[config.mk]
export PLATFORM = asap7
export DESIGN_NAME = logic_gate_pipe
export DESIGN_NICKNAME = d
export VERILOG_FILES = /design/src/rtl/logic_gate_pipe.sv
export SDC_FILE = /design/constraint.sdc
export NUM_CORES = 1
export LEC_CHECK = 0
export BUFFER_PORTS_ARGS = -buffer_cell BUFx2_ASAP7_75t_R
export CAP_MARGIN = 0
export CORE_ASPECT_RATIO = 0.8
export CORE_UTILIZATION = 50
export CORNER = TC
export DETAILED_ROUTE_END_ITERATION = 10
export PLACE_DENSITY = 0.75
export SLEW_MARGIN = 20
export SYNTH_ARGS = -nofsm -noshare
export SYNTH_HDL_FRONTEND = slang
export SYNTH_SLANG_ARGS = --single-unit
[constraint.sdc]
# times in ps, capacitances in fF
create_clock -name clk -period 330 [get_ports clk]
set_clock_uncertainty 10 [all_clocks]
set_input_delay 16.5 -clock clk [delete_from_list [all_inputs] [get_ports clk]]
set_output_delay 16.5 -clock clk [all_outputs]
set_load 5 [all_outputs]
[src/rtl/logic_gate_pipe.sv]
// logic_gate_pipe: two-stage valid/ready pipeline applying a selectable bitwise or reduction op across NUM_IN operands.
module logic_gate_pipe #(
    parameter int WIDTH   = 8,
    parameter int NUM_IN  = 2,
    parameter int COUNT_W = 16
) (
    input  logic                    clk,
    input  logic                    rst_n,
    input  logic                    in_valid,
    output logic                    in_ready,
    input  logic [NUM_IN*WIDTH-1:0] in_data,
    input  logic [2:0]              in_op,
    output logic                    out_valid,
    input  logic                    out_ready,
    output logic [WIDTH-1:0]        out_data,
    output logic [COUNT_W-1:0]      xfer_count
);
    logic               s1_valid_q, s2_valid_q, s1_adv, s2_adv;
    logic [WIDTH-1:0]   s1_data_q, s1_data_d, s2_data_q, s2_data_d;
    logic [2:0]         s1_op_q;
    logic [COUNT_W-1:0] cnt_q;

    assign s2_adv     = !s2_valid_q || out_ready;
    assign s1_adv     = !s1_valid_q || s2_adv;
    assign in_ready   = s1_adv;
    assign out_valid  = s2_valid_q;
    assign out_data   = s2_data_q;
    assign xfer_count = cnt_q;

    // S1 folds with the base op; inversion and reduction are deferred to S2
    always_comb begin
        s1_data_d = in_data[WIDTH-1:0];
        for (int k = 1; k < NUM_IN; k++) begin
            s1_data_d = (in_op == 3'd0 || in_op == 3'd3 || in_op == 3'd6) ? s1_data_d & in_data[k*WIDTH +: WIDTH]
                      : (in_op == 3'd1 || in_op == 3'd4) ? s1_data_d | in_data[k*WIDTH +: WIDTH]
                      : s1_data_d ^ in_data[k*WIDTH +: WIDTH];
        end
    end

    always_comb
        s2_data_d = (s1_op_q < 3'd3) ? s1_data_q
                  : (s1_op_q < 3'd6) ? ~s1_data_q
                  : (s1_op_q == 3'd6) ? WIDTH'(&s1_data_q)
                  : WIDTH'(^s1_data_q);

    always_ff @(posedge clk or negedge rst_n) begin
        if (!rst_n) begin
            s1_valid_q <= 1'b0;
            s2_valid_q <= 1'b0;
            s1_data_q  <= '0;
            s1_op_q    <= '0;
            s2_data_q  <= '0;
            cnt_q      <= '0;
        end else begin
            if (s1_adv) begin
                s1_valid_q <= in_valid;
                if (in_valid) begin
                    s1_data_q <= s1_data_d;
                    s1_op_q   <= in_op;
                end
            end
            if (s2_adv) begin
                s2_valid_q <= s1_valid_q;
                if (s1_valid_q) s2_data_q <= s2_data_d;
            end
            if (s2_valid_q && out_ready) cnt_q <= cnt_q + COUNT_W'(1);
        end
    end
endmodule

==> impl_metrics.json, run 1 <==
{
  "hold_depth": 4,
  "startpoint": "xfer_count[4]",
  "antenna-diode-count": 0,
  "max_freq_mhz": 3220,
  "htreeDepth": 2,
  "drv_cap": 0,
  "power_switching_uw": 182,
  "grt_pass1_vias": 2146,
  "yosysUniqueCellTypes": 25,
  "comb_power_share_pct": 43.8,
  "p_leak_uw": 0.0257,
  "peakVddDrop_mv": 3.40,
  "cts_buffers": 5,
  "clockBufferDepth": 2,
  "routed-via-count": 2169,
  "die_area_um2": 95.6,
  "p_clk_share_pct": 18.3,
  "nFillCells": 332,
  "drc": 0,
  "rr_worst_depth": 5,
  "power_frac_seq_pct": 38.0,
  "hp-class": "input port to flip-flop",
  "crit_path_max_fanout": 5,
  "start_util_pct": 51.7,
  "die_w_um": 10.7,
  "clock_sinks": 37,
  "io_pins": 49,
  "grt_max_degree": 38,
  "setup_violations": 0,
  "crit_family": "simple AND/OR/NAND/NOR gates",
  "syn_area_um2": 30.2,
  "core_um2": 58.3,
  "synth_flop_cell": "DFFASRHQNx1",
  "power_density_mw_per_mm2": 12300,
  "register_area_um2": 14.0,
  "internal_power_uw": 311,
  "critPathCapture": "xfer_count[15]",
  "clock_latency_ps": 52,
  "viasPerCell": 5.68,
  "syn_avg_cell_area_um2": 0.147,
  "place_congestion": 0.527,
  "port_buffers": 48,
  "worstMarginPinSlew_ps": 162,
  "hold_viol_final": 0,
  "multiInputGateArea_um2": 14.2,
  "fin_crit_sh_pct": 94.0,
  "cp_common_cell": "OR5x1",
  "slowest_stage": "DFFASRHQNx1",
  "dp_cells": 339,
  "first_pass_iters": 2,
  "cp-start-kind": "flip-flop",
  "wl_per_cell_um": 1.31,
  "worstPathArrival_ps": 334,
  "ys_seq_area_share_pct": 46.5,
  "synth_warnings": 1,
  "drive_gt1_share_pct": 46.4,
  "dp_hpwl_um": 397,
  "ys_ff_latch": 37,
  "r2r_setup_slack_ps": 20,
  "worst-path-stages": 5,
  "gr-total-overflow": 0,
  "path_clk_slew_ps": 34,
  "crit_path_end_kind": "flip-flop",
  "routed_wl_um": 502,
  "outcome": "finished clean",
  "maxSlewViolCount": 0,
  "grtUsageTotal_pct": 7.10,
  "synthCells": 205,
  "placed_area_um2": 36.7,
  "dieHeight_um": 8.95,
  "area_growth_pct": 33.3,
  "nets": 354,
  "slowest_delay_ps": 75,
  "drtAntennaViolNets": 0,
  "cts_setup_buffers": 0,
  "cts.root.buffer_cell": "BUFx2",
  "total_power_uw": 493,
  "fin_area_um2": 40.2,
  "required_ps": 354,
  "crit_buf_inv": 0,
  "critical_path_class": "flip-flop to flip-flop",
  "rows": 25,
  "r2r_end": "xfer_count[15]",
  "path_cells": "OR3x1 > OR4x1 > OR5x1 > OR5x1 > XNOR2x1",
  "fin_crit_ps": 310,
  "first_iter_violations": 45,
  "max_slew_margin_pct": 49.4,
  "final_cells": 382,
  "cts_tree": "done",
  "ys_async_sr_fraction_pct": 100,
  "rsz0062_at_grt": "no",
  "rr_startpoint": "xfer_count[4]",
  "switching_share_pct": 36.9,
  "grt_pass1_wl_um": 893
}
worst min-delay path by stage:
stage | startpoint | endpoint
CTS | in_op[1] | s1_op_q[1]
global placement | out_ready | out_valid
finish | in_op[1] | s1_op_q[1]
detailed placement | out_ready | out_valid
global route | in_op[1] | s1_op_q[1]
floorplan | rst_n | out_data[0]
cell type report:
cell class                 instances  share of cell area [%]
sequential                        37                    34.9
tap                               50                    3.63
timing repair buffer              86                    15.7
inverter                          39                    4.24
multi-input combinational        125                    35.2
tie                               37                    4.03
clock buffer                       8                    2.29
worst reg2reg max path, stage delays in order (launching register included):
cell and delay, ps:
DFFASRHQNx1 75, OR3x1 35, OR4x1 41, OR5x1 61
OR5x1 55, XNOR2x1 15
state kept, by name, summed over array words and instances, names as in the netlist:
| name | cells |
|---|---|
| xfer_count | 16 |
| out_data | 8 |
| s1_data_q | 8 |
| s1_op_q | 3 |
| out_valid | 1 |
| s1_valid_q | 1 |
routing by layer:
| layer | GRT usage, % | vias up | wire length [µm] |
|---|---|---|---|
| M1 | - | 886 | - |
| M2 | 14.2 | 1163 | 182 |
| M3 | 15.1 | 100 | 251 |
| M4 | 3.14 | 20 | 50 |
| M5 | 2.18 | 0 | 18 |
| M6 | 0 | 0 | 0 |
| M7 | 0 | - | 0 |
cell usage after synthesis, types with 2 or more instances:
| master | number | area share [%] |
|---|---|---|
| AND3x1 | 4 | 1.2 |
| NOR2x1 | 4 | 1.2 |
| MAJx2 | 8 | 3.5 |
| AO22x1 | 9 | 3.9 |
| OAI21x1 | 5 | 1.9 |
| OR2x2 | 10 | 2.9 |
| NAND2x1 | 11 | 3.2 |
| AND2x2 | 6 | 1.7 |
| XNOR2x2 | 16 | 8.5 |
| AO21x1 | 5 | 1.4 |
| OR4x1 | 4 | 1.4 |
| DFFASRHQNx1 | 37 | 46 |
| OR3x1 | 8 | 2.3 |
| OA21x2 | 11 | 3.7 |
| XNOR2x1 | 2 | 1.2 |
| INVx1 | 39 | 5.7 |
| AOI21x1 | 9 | 3.5 |
| BUFx2 | 2 | 0.48 |
| OR5x1 | 3 | 1.2 |
| OA211x2 | 7 | 2.7 |
kinds of logic (layout without fill, tap and decap cells):
| logic type | after synthesis | count (layout) | synth area share, % |
|---|---|---|---|
| xor+xnor | 19 | 19 | 10.2 |
| buf+inv | 42 | 133 | 6.43 |
| other cells | 1 | 37 | 0.145 |
| flops | 37 | 37 | 46.5 |
| compound gates | 48 | 48 | 18.3 |
| fa+ha+maj | 8 | 8 | 3.48 |
| simple gates | 50 | 50 | 15.0 |
cells in the final DEF (no fill, tap or decap), drive strengths merged:
cell and instances:
AND2 6, AND3 4, AO21 5, AO22 9, AOI21 9, AOI211 1
BUF 94, DFFASRHQN 37, INV 39, MAJ 8, NAND2 11, NOR2 4
OA21 11, OA211 7, OA22 1, OAI21 5, OR2 10, OR3 8
OR4 4, OR5 3, TIEHI 37, XNOR2 18, XOR2 1
power groups by stage:
stage / Sequential (µW) / Clock (µW) / Combinational [µW]
floorplan: 188 / 0 / 159
global placement: 190 / 0 / 204
detailed placement: 191 / 0 / 205
CTS: 187 / 91.1 / 217
global route: 190 / 94.7 / 226
finish: 187 / 90.1 / 216
through the flow:
stage | utilization, % | setup slack [ps] | hold slack [ps] | setup TNS (ps)
3_3_place_gp | 63.0 | 28.2 | 27.0 | 0
4_1_cts | 68.9 | 19.5 | 2.84 | 0
2_1_floorplan | - | -3.70 | -14.7 | -3.70
5_1_grt | 68.9 | 13.3 | 1.65 | 0
3_5_place_dp | 63.0 | 23.0 | 27.0 | 0
6_report | 68.9 | 19.7 | 4.02 | 0
repair_timing:
action / in CTS / in global routing
hold buffers: 35 / 0
endpoints found under the hold margin: 51 / 0
gates resized for setup: 0 / 0
(Power assumes the default switching activity.)
==> run 2: changes to the inputs <==
--- a/config.mk
+++ b/config.mk
@@ -7,7 +7,7 @@
 export LEC_CHECK = 0
 export BUFFER_PORTS_ARGS = -buffer_cell BUFx2_ASAP7_75t_R
 export CAP_MARGIN = 0
-export CORE_ASPECT_RATIO = 0.8
+export CORE_ASPECT_RATIO = 1.25
 export CORE_UTILIZATION = 50
 export CORNER = TC
 export DETAILED_ROUTE_END_ITERATION = 10
==> impl_metrics.json, run 2 (same netlist as run 1, synthesis figures left out) <==
{
  "outcome": "finished clean",
  "drv_cap": 0,
  "clock_sinks": 37,
  "cp_common_cell": "OR5x1",
  "fin_crit_sh_pct": 93.2,
  "routed-via-count": 2143,
  "fin_area_um2": 40.5,
  "grt_pass1_wl_um": 855,
  "hp-class": "input port to flip-flop",
  "nets": 354,
  "rows": 31,
  "gr-total-overflow": 0,
  "start_util_pct": 52.1,
  "path_clk_slew_ps": 34,
  "p_leak_uw": 0.0257,
  "final_cell_mix": "BUFx2 (88), INVx1 (39), DFFASRHQNx1 (37), TIEHIx1 (37), XNOR2x2 (16)",
  "crit_buf_inv": 0,
  "routed_wl_um": 491,
  "slowest_delay_ps": 74,
  "fin_crit_ps": 308,
  "crit_family": "simple AND/OR/NAND/NOR gates",
  "wl_per_cell_um": 1.25,
  "htreeDepth": 2,
  "maxSlewViolCount": 0,
  "cts.root.buffer_cell": "BUFx2",
  "hold_viol_final": 0,
  "cts_setup_buffers": 0,
  "grt_max_degree": 38,
  "first_iter_violations": 25,
  "antenna-diode-count": 0,
  "clockBufferDepth": 2,
  "crit_path_end_kind": "flip-flop",
  "clock_latency_ps": 52,
  "dieHeight_um": 10.7,
  "rsz0062_at_grt": "no",
  "crit_path_max_fanout": 5,
  "core_um2": 57.9,
  "die_area_um2": 95.6,
  "place_congestion": 0.529,
  "area_growth_pct": 34.4,
  "drive_gt1_share_pct": 46.4,
  "fin_util_pct": 70.1,
  "power_density_mw_per_mm2": 12200,
  "drtAntennaViolNets": 0,
  "cts_buffers": 5,
  "max_slew_margin_pct": 49.4,
  "total_power_uw": 493,
  "slowest_stage": "DFFASRHQNx1",
  "max_freq_mhz": 3250,
  "grt_pass1_vias": 2196,
  "final_common_cell": "BUFx2",
  "first_pass_iters": 2,
  "setup_violations": 0,
  "cp-start-kind": "flip-flop",
  "port_buffers": 48,
  "viasPerCell": 5.44,
  "io_pins": 49,
  "cts_tree": "done",
  "worstPathArrival_ps": 332,
  "tns_ps": 0,
  "placed_area_um2": 37.1,
  "dp_hpwl_um": 390,
  "drc": 0,
  "worstMarginPinSlew_ps": 162,
  "path_cells": "OR3x1 > OR4x1 > OR5x1 > OR5x1 > XNOR2x1",
  "largest_reg_flops": 16,
  "grtUsageTotal_pct": 6.95,
  "nFillCells": 340,
  "critical_path_class": "flip-flop to flip-flop",
  "die_w_um": 8.95,
  "peakVddDrop_mv": 2.17,
  "required_ps": 355
}
==> run 2: cell counts in the layout (fill, tap and decap cells not counted) <==
Identical to the previous run, type by type.
==> run 2: timing repair <==
| item | 4_1_cts | 5_1_grt |
|---|---|---|
| hold buffers | 35 | 0 |
| endpoints found under the hold margin | 51 | 0 |
| resized for setup | 0 | 0 |
==> run 2: worst reg2reg max path: stages, from the launching register on <==
cell	delay, ps
DFFASRHQNx1	74
OR3x1	35
OR4x1	41
OR5x1	62
OR5x1	55
XNOR2x1	14
==> run 2: worst paths after layout <==
kind                               start             end  slack [ps]  depth (start not counted)
max                        xfer_count[4]  xfer_count[15]          22                          5
min                             in_op[1]      s1_op_q[1]           3                          4
max reg2reg                xfer_count[4]  xfer_count[15]          22                          5
min reg2reg                  out_data[3]     out_data[3]          46                          1
max in group asynchronous          rst_n   xfer_count[6]         264                          3
min in group asynchronous          rst_n  xfer_count[11]           6                          3
==> run 2: final cells by class <==
cell class,instances,area (µm²),area share (%)
well taps,62,1.81,4.46
multi-input cells,125,14.2,34.9
tie cells,37,1.62,3.99
clock buffers,8,0.919,2.27
inverters,39,1.71,4.21
flip-flops and latches,37,14.0,34.6
repair buffers,86,6.31,15.6
==> run 2: per-layer routing <==
metal | up-vias | global-route usage [%] | wire length, µm
M1 | 888 | - | -
M7 | - | 0 | 0
M6 | 0 | 0 | 0
M3 | 81 | 16.1 | 264
M5 | 0 | 2.90 | 20
M4 | 26 | 2.59 | 45
M2 | 1148 | 12.0 | 160
==> run 2: power by group <==
group	total (µW)	internal, µW	switching (µW)
registers	187	157	29.7
logic	215	106	110
clock network	90.8	48.2	42.5
==> run 2: per-stage QoR <==
stage | cells | setup slack [ps] | hold slack [ps]
floorplan | 241 | -3.70 | -14.7
global placement | 351 | 26.4 | 26.9
detailed placement | 351 | 24.1 | 27.1
CTS | 394 | 21.9 | 1.91
global route | 394 | 17.0 | 1.86
finish | 394 | 22.3 | 3.31
==> run 3: changes to the inputs <==
--- a/config.mk
+++ b/config.mk
@@ -5,12 +5,14 @@
 export SDC_FILE = /design/constraint.sdc
 export NUM_CORES = 1
 export LEC_CHECK = 0
+export ABC_CLOCK_PERIOD_IN_PS = 330
 export BUFFER_PORTS_ARGS = -buffer_cell BUFx2_ASAP7_75t_R
 export CAP_MARGIN = 0
 export CORE_ASPECT_RATIO = 1.25
 export CORE_UTILIZATION = 50
 export CORNER = TC
 export DETAILED_ROUTE_END_ITERATION = 10
+export HOLD_SLACK_MARGIN = 8.0
 export PLACE_DENSITY = 0.75
 export SLEW_MARGIN = 20
 export SYNTH_ARGS = -nofsm -noshare
==> impl_metrics.json, run 3 (same netlist as run 1, synthesis figures left out) <==
{
  "cts_setup_buffers": 0,
  "rsz0062_at_grt": "no",
  "peakVddDrop_mv": 2.18,
  "cts_buffers": 5,
  "grt_pass1_vias": 2236,
  "area_growth_pct": 35.6,
  "io_pins": 49,
  "clock_sinks": 37,
  "grt_max_degree": 38,
  "cts.root.buffer_cell": "BUFx2",
  "power_frac_seq_pct": 37.8,
  "routed-via-count": 2190,
  "routed_wl_um": 501,
  "worstPathArrival_ps": 333,
  "internal_power_uw": 312,
  "crit_path_end_kind": "flip-flop",
  "rows": 31,
  "htreeDepth": 2,
  "p_clk_share_pct": 18.4,
  "port_buffers": 48,
  "maxSlewViolCount": 0,
  "hold_ws_ps": 6.23,
  "p_leak_uw": 0.0260,
  "cp-start-kind": "flip-flop",
  "cts_resized": 0,
  "outcome": "finished clean",
  "nets": 359,
  "switching_share_pct": 36.9,
  "max_freq_mhz": 3250,
  "grt_pass1_wl_um": 872,
  "first_iter_violations": 25,
  "path_clk_slew_ps": 33,
  "die_w_um": 8.95,
  "viasPerCell": 5.49,
  "setup_violations": 0,
  "comb_power_share_pct": 43.7,
  "cts_tree": "done",
  "dp_hpwl_um": 390,
  "worstMarginPinSlew_ps": 160,
  "start_util_pct": 52.1,
  "drtAntennaViolNets": 0,
  "die_area_um2": 95.6,
  "slowest_stage": "DFFASRHQNx1",
  "hp-class": "input port to async pin",
  "fin_util_pct": 70.7,
  "startpoint": "xfer_count[4]",
  "critical_path_class": "flip-flop to flip-flop",
  "place_ws_ps": 24.1,
  "required_ps": 355,
  "rr_startpoint": "xfer_count[4]",
  "gr-total-overflow": 0,
  "power_density_mw_per_mm2": 12100,
  "path_cells": "OR3x1 > OR4x1 > OR5x1 > OR5x1 > XNOR2x1",
  "drv_cap": 0,
  "fin_area_um2": 40.9,
  "antenna-diode-count": 0,
  "place_congestion": 0.529,
  "nFillCells": 343,
  "hold_viol_final": 0,
  "clockBufferDepth": 2,
  "crit_path_max_fanout": 5,
  "final_cell_mix": "BUFx2 (93), INVx1 (39), DFFASRHQNx1 (37), TIEHIx1 (37), XNOR2x2 (16)",
  "drive_gt1_share_pct": 47.2,
  "largest_reg_flops": 16,
  "slowest_delay_ps": 74,
  "final_common_cell": "BUFx2",
  "grtUsageTotal_pct": 7.09,
  "dieHeight_um": 10.7,
  "finalWorstSetupSlack_ps": 22.2,
  "fin_crit_sh_pct": 93.3,
  "core_um2": 57.9,
  "wl_per_cell_um": 1.26,
  "power_switching_uw": 183,
  "placed_area_um2": 37.1,
  "total_power_uw": 495,
  "cp_common_cell": "OR5x1",
  "drc": 0,
  "max_slew_margin_pct": 49.9,
  "fin_crit_ps": 308,
  "first_pass_iters": 2,
  "clock_latency_ps": 53
}
run 3: cell count changes in the layout (fill, tap and decap cells not counted):
cell	previous run	this run
BUFx2	88	93
run 3: cell type report:
class / count / area, µm² / share of cell area [%]
clock buffers: 8 / 0.919 / 2.25
inverters: 39 / 1.71 / 4.17
multi-input cells: 125 / 14.2 / 34.6
flip-flops and latches: 37 / 14.0 / 34.3
well taps: 62 / 1.81 / 4.42
tie cells: 37 / 1.62 / 3.96
repair buffers: 91 / 6.68 / 16.3
run 3: repair_timing:
item	4_1_cts	5_1_grt
setup endpoints to repair	0	0
hold buffers	40	0
hold endpoints to repair	51	0
run 3: worst max-delay path: cells and delay by family (launching register included):
| family | cells | cell delay (ps) |
|---|---|---|
| XOR/XNOR | 1 | 14 |
| flip-flops | 1 | 74 |
| AND/OR/NAND/NOR | 4 | 192 |
run 3: path summary, 6_finish.rpt:
check                                       to  slack, ps  cells after the start
worst max register to register  xfer_count[15]         22                      5
min in group clk                    s1_op_q[2]         11                      4
worst min register to register     out_data[3]         46                      1
worst min-delay path            xfer_count[11]          6                      3
worst max-delay path            xfer_count[15]         22                      5
max in group asynchronous        xfer_count[6]        266                      3
run 3: metal layers:
layer	wire length, µm	track usage, %	up-vias	part of all wire [%]
M6	0	0	0	0
M2	164	12.1	1179	33
M7	0	0	-	0
M5	23	3.17	0	4.6
M3	268	16.5	85	53
M4	45	2.59	28	9.0
M1	-	-	898	-
run 3: power by group through the flow:
stage          registers, µW  clock network, µW  logic (µW)
3_3_place_gp             190                  0         203
3_5_place_dp             191                  0         204
6_report                 187               91.2         217
4_1_cts                  187               92.1         218
2_1_floorplan            188                  0         159
5_1_grt                  190               95.5         227
run 3: stage by stage:
step | instances | setup TNS (ps)
floorplan | 241 | -3.70
detailed placement | 351 | 0
CTS | 399 | 0
global route | 399 | 0
finish | 399 | 0
global placement | 351 | 0
